`src/rtl/uart_tx_arbiter.sv`:
```
// Round-robin arbiter that locks one requester onto a UART transmitter for a
// whole packet, revoking the grant if the owner stalls for too long.
module uart_tx_arbiter #(
  parameter int num_req_p        = 4,
  parameter int data_bits_p      = 8,
  parameter int timeout_cycles_p = 1024
) (
  input  logic                             clk_i,
  input  logic                             reset_n_i,
  input  logic [num_req_p-1:0]             req_v_i,
  input  logic [num_req_p*data_bits_p-1:0] req_data_i,
  input  logic [num_req_p-1:0]             req_last_i,
  output logic [num_req_p-1:0]             req_ready_o,
  output logic                             tx_v_o,
  output logic [data_bits_p-1:0]           tx_data_o,
  input  logic                             tx_ready_i,
  output logic [num_req_p-1:0]             grant_o,
  output logic                             busy_o,
  output logic                             timeout_o
);

  localparam int idx_w_lp   = (num_req_p > 1) ? $clog2(num_req_p) : 1;
  localparam int stall_w_lp = (timeout_cycles_p > 0) ? $clog2(timeout_cycles_p + 1) : 1;
  localparam logic [stall_w_lp-1:0] thresh_lp =
    (timeout_cycles_p > 0) ? stall_w_lp'(timeout_cycles_p - 1) : '0;
  localparam logic [idx_w_lp:0] num_req_lp = (idx_w_lp + 1)'(num_req_p);

  typedef enum logic {e_idle, e_lock} state_e;

  state_e                state_q, state_d;
  logic [idx_w_lp-1:0]   grant_idx_q, grant_idx_d;
  logic [idx_w_lp-1:0]   ptr_q, ptr_d;
  logic [stall_w_lp-1:0] stall_q, stall_d;
  logic                  timeout_q, timeout_d;

  logic [data_bits_p-1:0] req_byte [num_req_p];

  for (genvar gi = 0; gi < num_req_p; gi++) begin : g_unpack
    assign req_byte[gi] = req_data_i[gi*data_bits_p +: data_bits_p];
    assign grant_o[gi]  = (state_q == e_lock) && (grant_idx_q == idx_w_lp'(gi));
  end

  // Round-robin search starting at ptr_q, wrapping modulo num_req_p.
  logic                pick_found;
  logic [idx_w_lp-1:0] pick_idx;
  logic [idx_w_lp:0]   rr_sum;
  logic [idx_w_lp-1:0] rr_idx;

  always_comb begin
    pick_found = 1'b0;
    pick_idx   = '0;
    rr_sum     = '0;
    rr_idx     = '0;
    for (int i = 0; i < num_req_p; i++) begin
      rr_sum = {1'b0, ptr_q} + (idx_w_lp + 1)'(i);
      if (rr_sum >= num_req_lp) begin
        rr_sum = rr_sum - num_req_lp;
      end
      rr_idx = rr_sum[idx_w_lp-1:0];
      if (!pick_found && req_v_i[rr_idx]) begin
        pick_found = 1'b1;
        pick_idx   = rr_idx;
      end
    end
  end

  logic [idx_w_lp:0]   next_sum;
  logic [idx_w_lp-1:0] grant_next_idx;

  always_comb begin
    next_sum = {1'b0, grant_idx_q} + (idx_w_lp + 1)'(1);
    if (next_sum >= num_req_lp) begin
      next_sum = '0;
    end
    grant_next_idx = next_sum[idx_w_lp-1:0];
  end

  logic owner_v;
  logic beat;

  assign owner_v = req_v_i[grant_idx_q];
  assign beat    = owner_v && tx_ready_i;

  always_comb begin
    state_d     = state_q;
    grant_idx_d = grant_idx_q;
    ptr_d       = ptr_q;
    stall_d     = stall_q;
    timeout_d   = 1'b0;
    tx_v_o      = 1'b0;
    tx_data_o   = '0;
    req_ready_o = '0;

    case (state_q)
      e_idle: begin
        stall_d = '0;
        if (pick_found) begin
          state_d     = e_lock;
          grant_idx_d = pick_idx;
        end
      end

      e_lock: begin
        tx_v_o                   = owner_v;
        tx_data_o                = owner_v ? req_byte[grant_idx_q] : '0;
        req_ready_o[grant_idx_q] = tx_ready_i;
        if (beat) begin
          stall_d = '0;
          if (req_last_i[grant_idx_q]) begin
            state_d = e_idle;
            ptr_d   = grant_next_idx;
          end
        end else if (!owner_v) begin
          // Backpressure with valid data held is not a stall; only a silent owner is.
          if ((timeout_cycles_p > 0) && (stall_q == thresh_lp)) begin
            state_d   = e_idle;
            ptr_d     = grant_next_idx;
            stall_d   = '0;
            timeout_d = 1'b1;
          end else if (stall_q != '1) begin
            stall_d = stall_q + stall_w_lp'(1);
          end
        end
      end

      default: begin
        state_d = e_idle;
      end
    endcase
  end

  always_ff @(posedge clk_i or negedge reset_n_i) begin
    if (!reset_n_i) begin
      state_q     <= e_idle;
      grant_idx_q <= '0;
      ptr_q       <= '0;
      stall_q     <= '0;
      timeout_q   <= 1'b0;
    end else begin
      state_q     <= state_d;
      grant_idx_q <= grant_idx_d;
      ptr_q       <= ptr_d;
      stall_q     <= stall_d;
      timeout_q   <= timeout_d;
    end
  end

  assign busy_o    = (state_q == e_lock);
  assign timeout_o = timeout_q;

endmodule

```
`config.mk`:
```
export PLATFORM = ihp-sg13g2
export DESIGN_NAME = uart_tx_arbiter
export DESIGN_NICKNAME = d
export VERILOG_FILES = /design/src/rtl/uart_tx_arbiter.sv
export SDC_FILE = /design/constraint.sdc
export NUM_CORES = 1
export LEC_CHECK = 0
export ABC_CLOCK_PERIOD_IN_PS = 1300
export BUFFER_PORTS_ARGS = -buffer_cell sg13g2_buf_2
export CAP_MARGIN = 20
export CORE_AREA = 30 30 106 109
export CTS_CLUSTER_SIZE = 5
export DETAILED_ROUTE_END_ITERATION = 6
export DIE_AREA = 0 0 136 139
export PLACE_DENSITY = 0.67
export SYNTH_ARGS = -nofsm -noshare
export SYNTH_HDL_FRONTEND = slang
export SYNTH_SLANG_ARGS = --single-unit
```
`constraint.sdc`:
```
create_clock -name clk_i -period 1.3 [get_ports clk_i]
set_clock_uncertainty 0.1 [all_clocks]
set_input_delay 0 -clock clk_i [delete_from_list [all_inputs] [get_ports clk_i]]
set_output_delay 0 -clock clk_i [all_outputs]
set_load 0.05 [all_outputs]
```
# --- Yosys cells after proc, flatten, opt, wreduce, memory -nomap -nowiden ---
# Index checks and enable logic that the tools add are counted.
totals:
  register_bits: 17
  word_cells: 108
op_classes:
  n_lt_le_gt_ge: 12
  n_eq_ne: 9
  mux: 53
  n_reduce_logical: 17
  bitwise_logic: 3
  n_addsub: 9
ops:
  columns: ["operator", "n"]
  rows:
  - ["$mux W11", 4]
  - ["$mux W8", 4]
  - ["$mux W2", 13]
  - ["$pmux W11 S2", 1]
  - ["$mux W1", 21]
  - ["$bmux W8 S2", 1]
  - ["$ge A3 B3 Y1 const B", 5]
  - ["$lt A2 B3 Y1 const B", 5]
  - ["$bmux W1 S2", 6]
  - ["$add A11 B1 Y11 const B", 1]
  - ["$eq A11 B10 Y1 const B", 1]
  - ["$ne A11 B11 Y1 const B", 1]
  - ["$logic_and A1 B1 Y1", 9]
  - ["$sub A2 B1 Y2 const B", 4]
  - ["$add A2 B1 Y3 const B", 2]
  - ["$add A2 B2 Y3 const B", 2]
  - ["$and A4 B4 Y4", 1]
  - ["$eq A2 B2 Y1 const B", 2]
  - ["$mux W4", 1]
  - ["$ne A2 B1 Y1 const B", 2]
  - ["$ne A4 B1 Y1 const B", 1]
  - ["$reduce_and A2 Y1", 2]
  - ["$reduce_and A4 Y1", 1]
  - ["$ge A2 B3 Y1 const B", 1]
  - ["other kinds (10)", 12]

# --- Depth between registers and ports, before layout ---
# Gate-level depths: netlist of run 1.
depth:
  word_depth: 16
  mapped_depth: 6
  mapped_depth_nobuf: 5

# --- Worst setup path after synthesis of run 1 ---
# Ideal clock, no wire load.
synth_path:
  kind: "reg2out"
  from: "register grant_idx_q[0]"
  to: "output port tx_data_o[0]"
  path_buffers: 2
  setup_slack_ps: 20
  arrival_ps: 1180
  t_required_ps: 1200
  stages_incl_launch_ff: 6
  cell_sequence: "dfrbpq_1 buf_8 mux4_1 buf_4 nand2_1 nor2b_1"
synth_via:
  elab_chain_cells: 6
  elab_cells_between_ends: 8
  cone_classes: "mux (7); bitwise (1)"
synth_rtl:
  columns: ["element", "line", "source"]
  rows:
  - ["from (decl)", "31", "logic [idx_w_lp-1:0] grant_idx_q, grant_idx_d;"]
  - ["from (signal assigned)", "141", "grant_idx_q <= grant_idx_d;"]
  - ["$not A2 Y3 (implied by the code)", "105", "tx_data_o = owner_v ? req_byte[grant_idx_q] : '0;"]
  - ["$bmux W8 S2", "105", null]
  - ["$mux W8 (implied by the code) (2 in a row)", "105", null]
  - ["$mux W8 (*)", "105", null]
  - ["$mux W8 (*)", "94", "case (state_q)"]
  - ["to (decl)", "15", "output logic [data_bits_p-1:0] tx_data_o,"]
# Mark *: on every way between the ends. The rest lies on a longest branch, timed or not. The select of a mux whose other input is x is not followed.

# --- Final worst setup path of run 1 ---
layout_path:
  from: "register grant_idx_q[0]"
  to: "output port tx_data_o[3]"
# Same word-level chain as after synthesis.

==> flow_metrics.env, run 1 <==
export IMPL_ant_nets=0
export IMPL_grt_busiest_layer="Metal2"
export IMPL_synthTopCellsByArea="dfrbpq_1 38%, mux4_1 15%, nor2_1 6.6%"
export IMPL_nNetsFinal=265
export IMPL_intPower_mw=1.82
export IMPL_place_hpwl_um=5510
export IMPL_cts_tree="done"
export IMPL_num_tap_cells=0
export IMPL_start_kind="flop"
export IMPL_fin_area_um2=3170
export IMPL_worstSetupPathType="reg2out"
export IMPL_leakagePower_nw=180
export IMPL_dp_cells=209
export IMPL_synth_seq_area_share_pct=37.6
export IMPL_seqCellArea_um2=833
export IMPL_finalSetupViolCount=0
export IMPL_fmax_mhz=772
export IMPL_clkPwrFrac_pct=9.5
export IMPL_synthCells=134
export IMPL_cp_arrival_ns=1.19
export IMPL_syn_num_nets=177
export IMPL_port_buffers=61
export IMPL_vias=1295
export IMPL_wire_per_inst_um=29.1
export IMPL_drive_above_1_share_pct=35.9
export IMPL_cts_sinks=17
export IMPL_cp_num_buf_inv=3
export IMPL_core_area_um2=5700
export IMPL_start_util_pct=38.9
export IMPL_grt_pass1_vias=1245
export IMPL_final_cells=223
export IMPL_area_growth_pct=43.1
export IMPL_status="completed"
export IMPL_die_area_um2=18900
export IMPL_gp_congestion=0.573
export IMPL_drv_cap=0
export IMPL_grt_pass1_wl_um=8880
export IMPL_worstHoldStart="tx_ready_i"
export IMPL_grt_use_metal4_pct=0.190
export IMPL_p_sw_share_pct=37.2
export IMPL_rr_startpoint="grant_idx_q[0]"
export IMPL_synth_area_um2=2220
export IMPL_grt_antenna_before_repair=0
export IMPL_crit_fanout=8
export IMPL_dr_pass1_iters=4
export IMPL_clock_latency_ns=0.18
export IMPL_seq_power_share_pct=31.5
export IMPL_synth_seq_cells=17
export IMPL_crit_top_cell="buf_4"
export IMPL_cts_made_buffers=5
export IMPL_totalPowerFinal_mw=2.89
export IMPL_drcViolationCount=0
export IMPL_crit_path_end_kind="output pin"
export IMPL_grtUsageTotal_pct=4.41
export IMPL_cpPeakStageDelay_ns=0.24
export IMPL_place_area_um2=2850
export IMPL_r2r_slack_ns=0.005
export IMPL_drt_iter0_drc=70
export IMPL_nFillCells=318
export IMPL_drv_fanout=0
export IMPL_finalCriticalPeriod_ns=1.29
export IMPL_yosysUniqueCellTypes=26
export IMPL_htreeDepth=2
export IMPL_metal3_usage_pct=5.53
export IMPL_syn_area_per_cell_um2=16.5
export IMPL_slowest_stage="mux4_1"
export IMPL_diodes=0
export IMPL_fin_crit_sh_pct=99.6
export IMPL_die_y_um=139
export IMPL_crit_required_ns=1.20
export IMPL_comb_power_share_pct=59.0
export IMPL_multi_input_area_um2=1300
export IMPL_rows=20
export IMPL_use_metal2_pct=12.6
export IMPL_crit_path_cell_trace="mux4_1, buf_1, nand2_1, buf_4, nor2b_1, buf_4"
export IMPL_grt_start_max_net_pins=9
export IMPL_clock_path_buffers=2
export IMPL_wirelength_um=6500
export IMPL_p_sw_mw=1.08
export IMPL_ir_drop_mv=7.85
export IMPL_rsz0062_at_grt="yes"
export IMPL_clk_pin_slew_worst_paths_ns=0.04
export IMPL_finalHoldViolCount=0
export IMPL_hp_class="in2reg"
export IMPL_slew_viol_final=0
export IMPL_yosys_area_top_type="dfrbpq_1"
export IMPL_overflow=0
export IMPL_path_delay_family="buffers and inverters"
export IMPL_yosys_warnings=1
export IMPL_viasPerCell=5.81
export IMPL_max_slew_margin_pct=90.7
export IMPL_yosys_area_top_type_share_pct=37.6
export IMPL_die_x_um=136
export IMPL_crit_start="grant_idx_q[0]"
export IMPL_ios=62
export IMPL_cts_root_buf="buf_4"
export IMPL_tightest_slew_ns=0.233
export IMPL_cellPowerDensity_nw_per_um2=913
==> power groups by stage <==
| stage | Sequential (mW) | Clock (mW) | Combinational [mW] |
|---|---|---|---|
| 5_1_grt | 0.923 | 0.298 | 1.79 |
| 3_5_place_dp | 0.920 | 0 | 1.45 |
| 3_3_place_gp | 0.915 | 0 | 1.43 |
| 6_report | 0.912 | 0.273 | 1.71 |
| 2_1_floorplan | 0.920 | 0 | 1.07 |
| 4_1_cts | 0.913 | 0.277 | 1.50 |
==> logic make-up (layout without fill, tap and decap cells) <==
kind of cell    Yosys count  count (layout)  synth area share [%]
buf+inv                  15             104                  5.32
flops                    17              17                  37.6
xor+xnor                  9               9                  5.90
compound gates           12              12                  5.73
mux                      13              13                  18.8
simple gates             68              68                  26.7
==> synth_stat cells <==
master / number
a21o_1: 3
a21oi_1: 2
a221oi_1: 1
a22oi_1: 1
and2_1: 2
buf_1: 3
buf_2: 1
buf_4: 1
buf_8: 1
dfrbpq_1: 17
inv_1: 9
mux2_1: 4
mux4_1: 9
nand2_1: 8
nand2b_1: 4
nand3_1: 4
nand4_1: 2
nor2_1: 20
nor2b_1: 11
nor3_1: 9
nor4_1: 5
nor4_2: 1
o21ai_1: 5
or2_1: 2
xnor2_1: 8
xor2_1: 1
==> cell usage in the layout (no fill, tap or decap), types with 2 or more instances in the layout <==
cell type	n
a21o_1	3
a21oi_1	2
and2_1	2
buf_1	17
buf_2	57
buf_4	8
buf_8	7
dfrbpq_1	17
dlygate4sd3_1	3
inv_1	12
mux2_1	4
mux4_1	9
nand2_1	8
nand2b_1	4
nand3_1	4
nand4_1	2
nor2_1	20
nor2b_1	6
nor2b_2	5
nor3_1	8
nor4_1	4
nor4_2	2
o21ai_1	5
or2_1	2
xnor2_1	8
==> final cells by class <==
type / count / area share (%)
Clock buffer: 5 / 2.29
Inverter: 9 / 1.55
Timing Repair Buffer: 87 / 28.3
Clock inverter: 3 / 0.515
Sequential cell: 17 / 26.3
Multi-Input combinational cell: 102 / 41.0
==> path summary, 6_finish.rpt <==
kind	depth (start not counted)	end
max	6	tx_data_o[3]
min	3	stall_q[1]
max reg2reg	6	stall_q[9]
min reg2reg	2	stall_q[4]
max in group asynchronous	3	stall_q[2]
min in group asynchronous	2	stall_q[3]
==> timing repair <==
action,CTS,global route
pin swaps,0,1
endpoints found under the setup margin,9,18
hold endpoints to repair,2,0
resized for setup,6,22
gates cloned,0,0
setup buffers,0,3
hold buffers,3,0
==> state kept, by name, summed over array words and instances, names as in the netlist <==
register	cells
stall_q	11
grant_idx_q	2
ptr_q	2
busy_o	1
timeout_o	1
==> metrics by stage <==
step                      util, %  hold WS, ns    TNS, ns  worst slack, ns
after floorplan                 -     -0.00299          0           0.0197
after global placement       50.0       0.0714          0            0.101
after detailed placement     50.0       0.0730          0           0.0356
after CTS                    52.8       0.0143  -0.000112        -0.000112
after global routing         55.6       0.0222     -0.179          -0.0632
final                        55.6       0.0175          0          0.00505
==> routing by layer <==
layer / part of all wire (%) / wire length, um
Metal2: 63 / 4080
Metal3: 33 / 2150
Metal4: 4.0 / 262
Metal5: 0 / 0
==> tightest hold or removal path, stage by stage <==
cell    delay (ns)
buf_2         0.07
a21o_1        0.15
nor2_1        0.05
Power figures use the tool's default switching activity.
==> run 2: changes to the inputs <==
--- a/config.mk
+++ b/config.mk
@@ -8,11 +8,12 @@
 export ABC_CLOCK_PERIOD_IN_PS = 1300
 export BUFFER_PORTS_ARGS = -buffer_cell sg13g2_buf_2
 export CAP_MARGIN = 20
-export CORE_AREA = 30 30 106 109
+export CORE_AREA = 18 18 94 97
 export CTS_CLUSTER_SIZE = 5
 export DETAILED_ROUTE_END_ITERATION = 6
-export DIE_AREA = 0 0 136 139
+export DIE_AREA = 0 0 112 115
 export PLACE_DENSITY = 0.67
+export REMOVE_ABC_BUFFERS = 1
 export SYNTH_ARGS = -nofsm -noshare
 export SYNTH_HDL_FRONTEND = slang
 export SYNTH_SLANG_ARGS = --single-unit
==> flow_metrics.env, run 2 (same netlist as run 1, synthesis figures left out) <==
export IMPL_cellPowerDensity_nw_per_um2=881
export IMPL_vias=1293
export IMPL_gp_congestion=0.505
export IMPL_wire_per_inst_um=25.8
export IMPL_cts_sinks=17
export IMPL_tightest_slew_ns=0.279
export IMPL_grt_pass1_wl_um=8560
export IMPL_dp_slack_ns=0.00684
export IMPL_grt_start_max_net_pins=9
export IMPL_grt_pass1_vias=1279
export IMPL_core_area_um2=5700
export IMPL_cts_tree="done"
export IMPL_clk_pin_slew_worst_paths_ns=0.04
export IMPL_crit_path_cell_trace="mux4_1, buf_1, buf_1, nor3_2, xnor2_1, nor2_1"
export IMPL_crit_fanout=6
export IMPL_finalHoldViolCount=0
export IMPL_rows=20
export IMPL_die_y_um=115
export IMPL_crit_start="grant_idx_q[0]"
export IMPL_die_area_um2=12900
export IMPL_totalPowerFinal_mw=2.84
export IMPL_top_register="stall_q"
export IMPL_final_cell_mix="57 x buf_2, 23 x buf_1, 20 x nor2_1, 16 x dfrbpq_1, 12 x inv_1"
export IMPL_finalCriticalPeriod_ns=1.27
export IMPL_area_growth_pct=45.6
export IMPL_rr_startpoint="grant_idx_q[0]"
export IMPL_htreeDepth=2
export IMPL_slew_viol_final=0
export IMPL_cpPeakStageDelay_ns=0.28
export IMPL_crit_top_cell="buf_1"
export IMPL_final_common_cell="buf_2"
export IMPL_worstHoldStart="req_v_i[3]"
export IMPL_drive_above_1_share_pct=35.7
export IMPL_worstSetupPathType="reg2reg"
export IMPL_crit_required_ns=1.27
export IMPL_wirelength_um=5940
export IMPL_fin_hold_ws_ns=0.0441
export IMPL_rsz0062_at_grt="yes"
export IMPL_die_x_um=112
export IMPL_nNetsFinal=272
export IMPL_dr_pass1_iters=4
export IMPL_ir_drop_mv=4.54
export IMPL_fmax_mhz=785
export IMPL_drv_cap=0
export IMPL_multi_input_area_um2=1330
export IMPL_drcViolationCount=0
export IMPL_grt_antenna_before_repair=0
export IMPL_drt_iter0_drc=62
export IMPL_wl_metal2_um=3890
export IMPL_crit_path_end_kind="flop"
export IMPL_port_buffers=61
export IMPL_max_slew_margin_pct=88.9
export IMPL_slowest_stage="mux4_1"
export IMPL_ios=62
export IMPL_finalSetupTns_ns=0
export IMPL_finalSetupViolCount=0
export IMPL_clock_path_buffers=2
export IMPL_wl_metal4_um=167
export IMPL_nFillCells=324
export IMPL_setup_ws_ns=0.0264
export IMPL_hp_class="in2reg"
export IMPL_fin_crit_sh_pct=98.0
export IMPL_viasPerCell=5.62
export IMPL_drv_fanout=0
export IMPL_clock_latency_ns=0.18
export IMPL_diodes=0
export IMPL_cp_arrival_ns=1.24
export IMPL_start_util_pct=38.9
export IMPL_largest_reg_flops=11
export IMPL_postLayoutCoreUtil_pct=56.6
export IMPL_cts_root_buf="buf_4"
export IMPL_ant_nets=0
export IMPL_overflow=0
export IMPL_dr_wl_metal3_um=1880
export IMPL_seqCellArea_um2=835
export IMPL_num_tap_cells=0
export IMPL_status="completed"
export IMPL_start_kind="flop"
export IMPL_cts_made_buffers=5
export IMPL_leakagePower_nw=173
export IMPL_place_hpwl_um=4690
export IMPL_grtUsageTotal_pct=6.18
export IMPL_reg_top3="stall_q (11), grant_idx_q (2), ptr_q (2)"
-- run 2: cell type report --
type                    instances  share of cell area (%)
clock buffers                   5                    2.25
multi-input cells             102                    41.2
clock inverters                 3                   0.506
flip-flops and latches         17                    25.9
inverters                       9                    1.52
repair buffers                 94                    28.6
-- run 2: final timing paths --
check	endpoint	slack (ns)	depth (start not counted)
worst max-delay path	stall_q[2]	0.03	6
worst min-delay path	grant_idx_q[1]	0.04	4
worst max register to register	stall_q[2]	0.03	6
worst min register to register	stall_q[4]	0.22	2
max in group asynchronous	stall_q[0]	0.55	3
min in group asynchronous	stall_q[4]	0.29	2
-- run 2: repair_timing --
item	CTS	global route
endpoints found under the hold margin	5	0
setup endpoints to repair	9	20
hold buffers	5	0
pin swaps	0	5
resized for setup	7	18
setup buffers	2	7
gates cloned	0	0
-- run 2: per-layer routing --
metal / vias up / global-route usage, % / share of wire [%]
Metal5: - / 0 / 0
Metal4: 0 / 0 / 2.8
Metal3: 29 / 7.28 / 32
Metal2: 582 / 19.2 / 66
Metal1: 682 / - / -
-- run 2: critical path, delay by kind of cell (launching register included) --
kind                      cells  cell delay, ns
buffers and inverters         2            0.30
DFF                           1            0.20
muxes                         1            0.28
xor gates and xnor gates      1            0.11
and+or+nand+nor               2            0.17
-- run 2: report_power, final --
part / internal [mW] / total [mW] / switching [mW]
clock network: 0.148 / 0.269 / 0.121
logic: 0.772 / 1.65 / 0.879
registers: 0.851 / 0.921 / 0.0699
total: 1.77 / 2.84 / 1.07
-- run 2: metrics by stage --
step                std cells  cell area (um2)
floorplan                 128             2150
global placement          208             2840
detailed placement        208             2840
CTS                       223             3060
global route              230             3230
finish                    230             3230
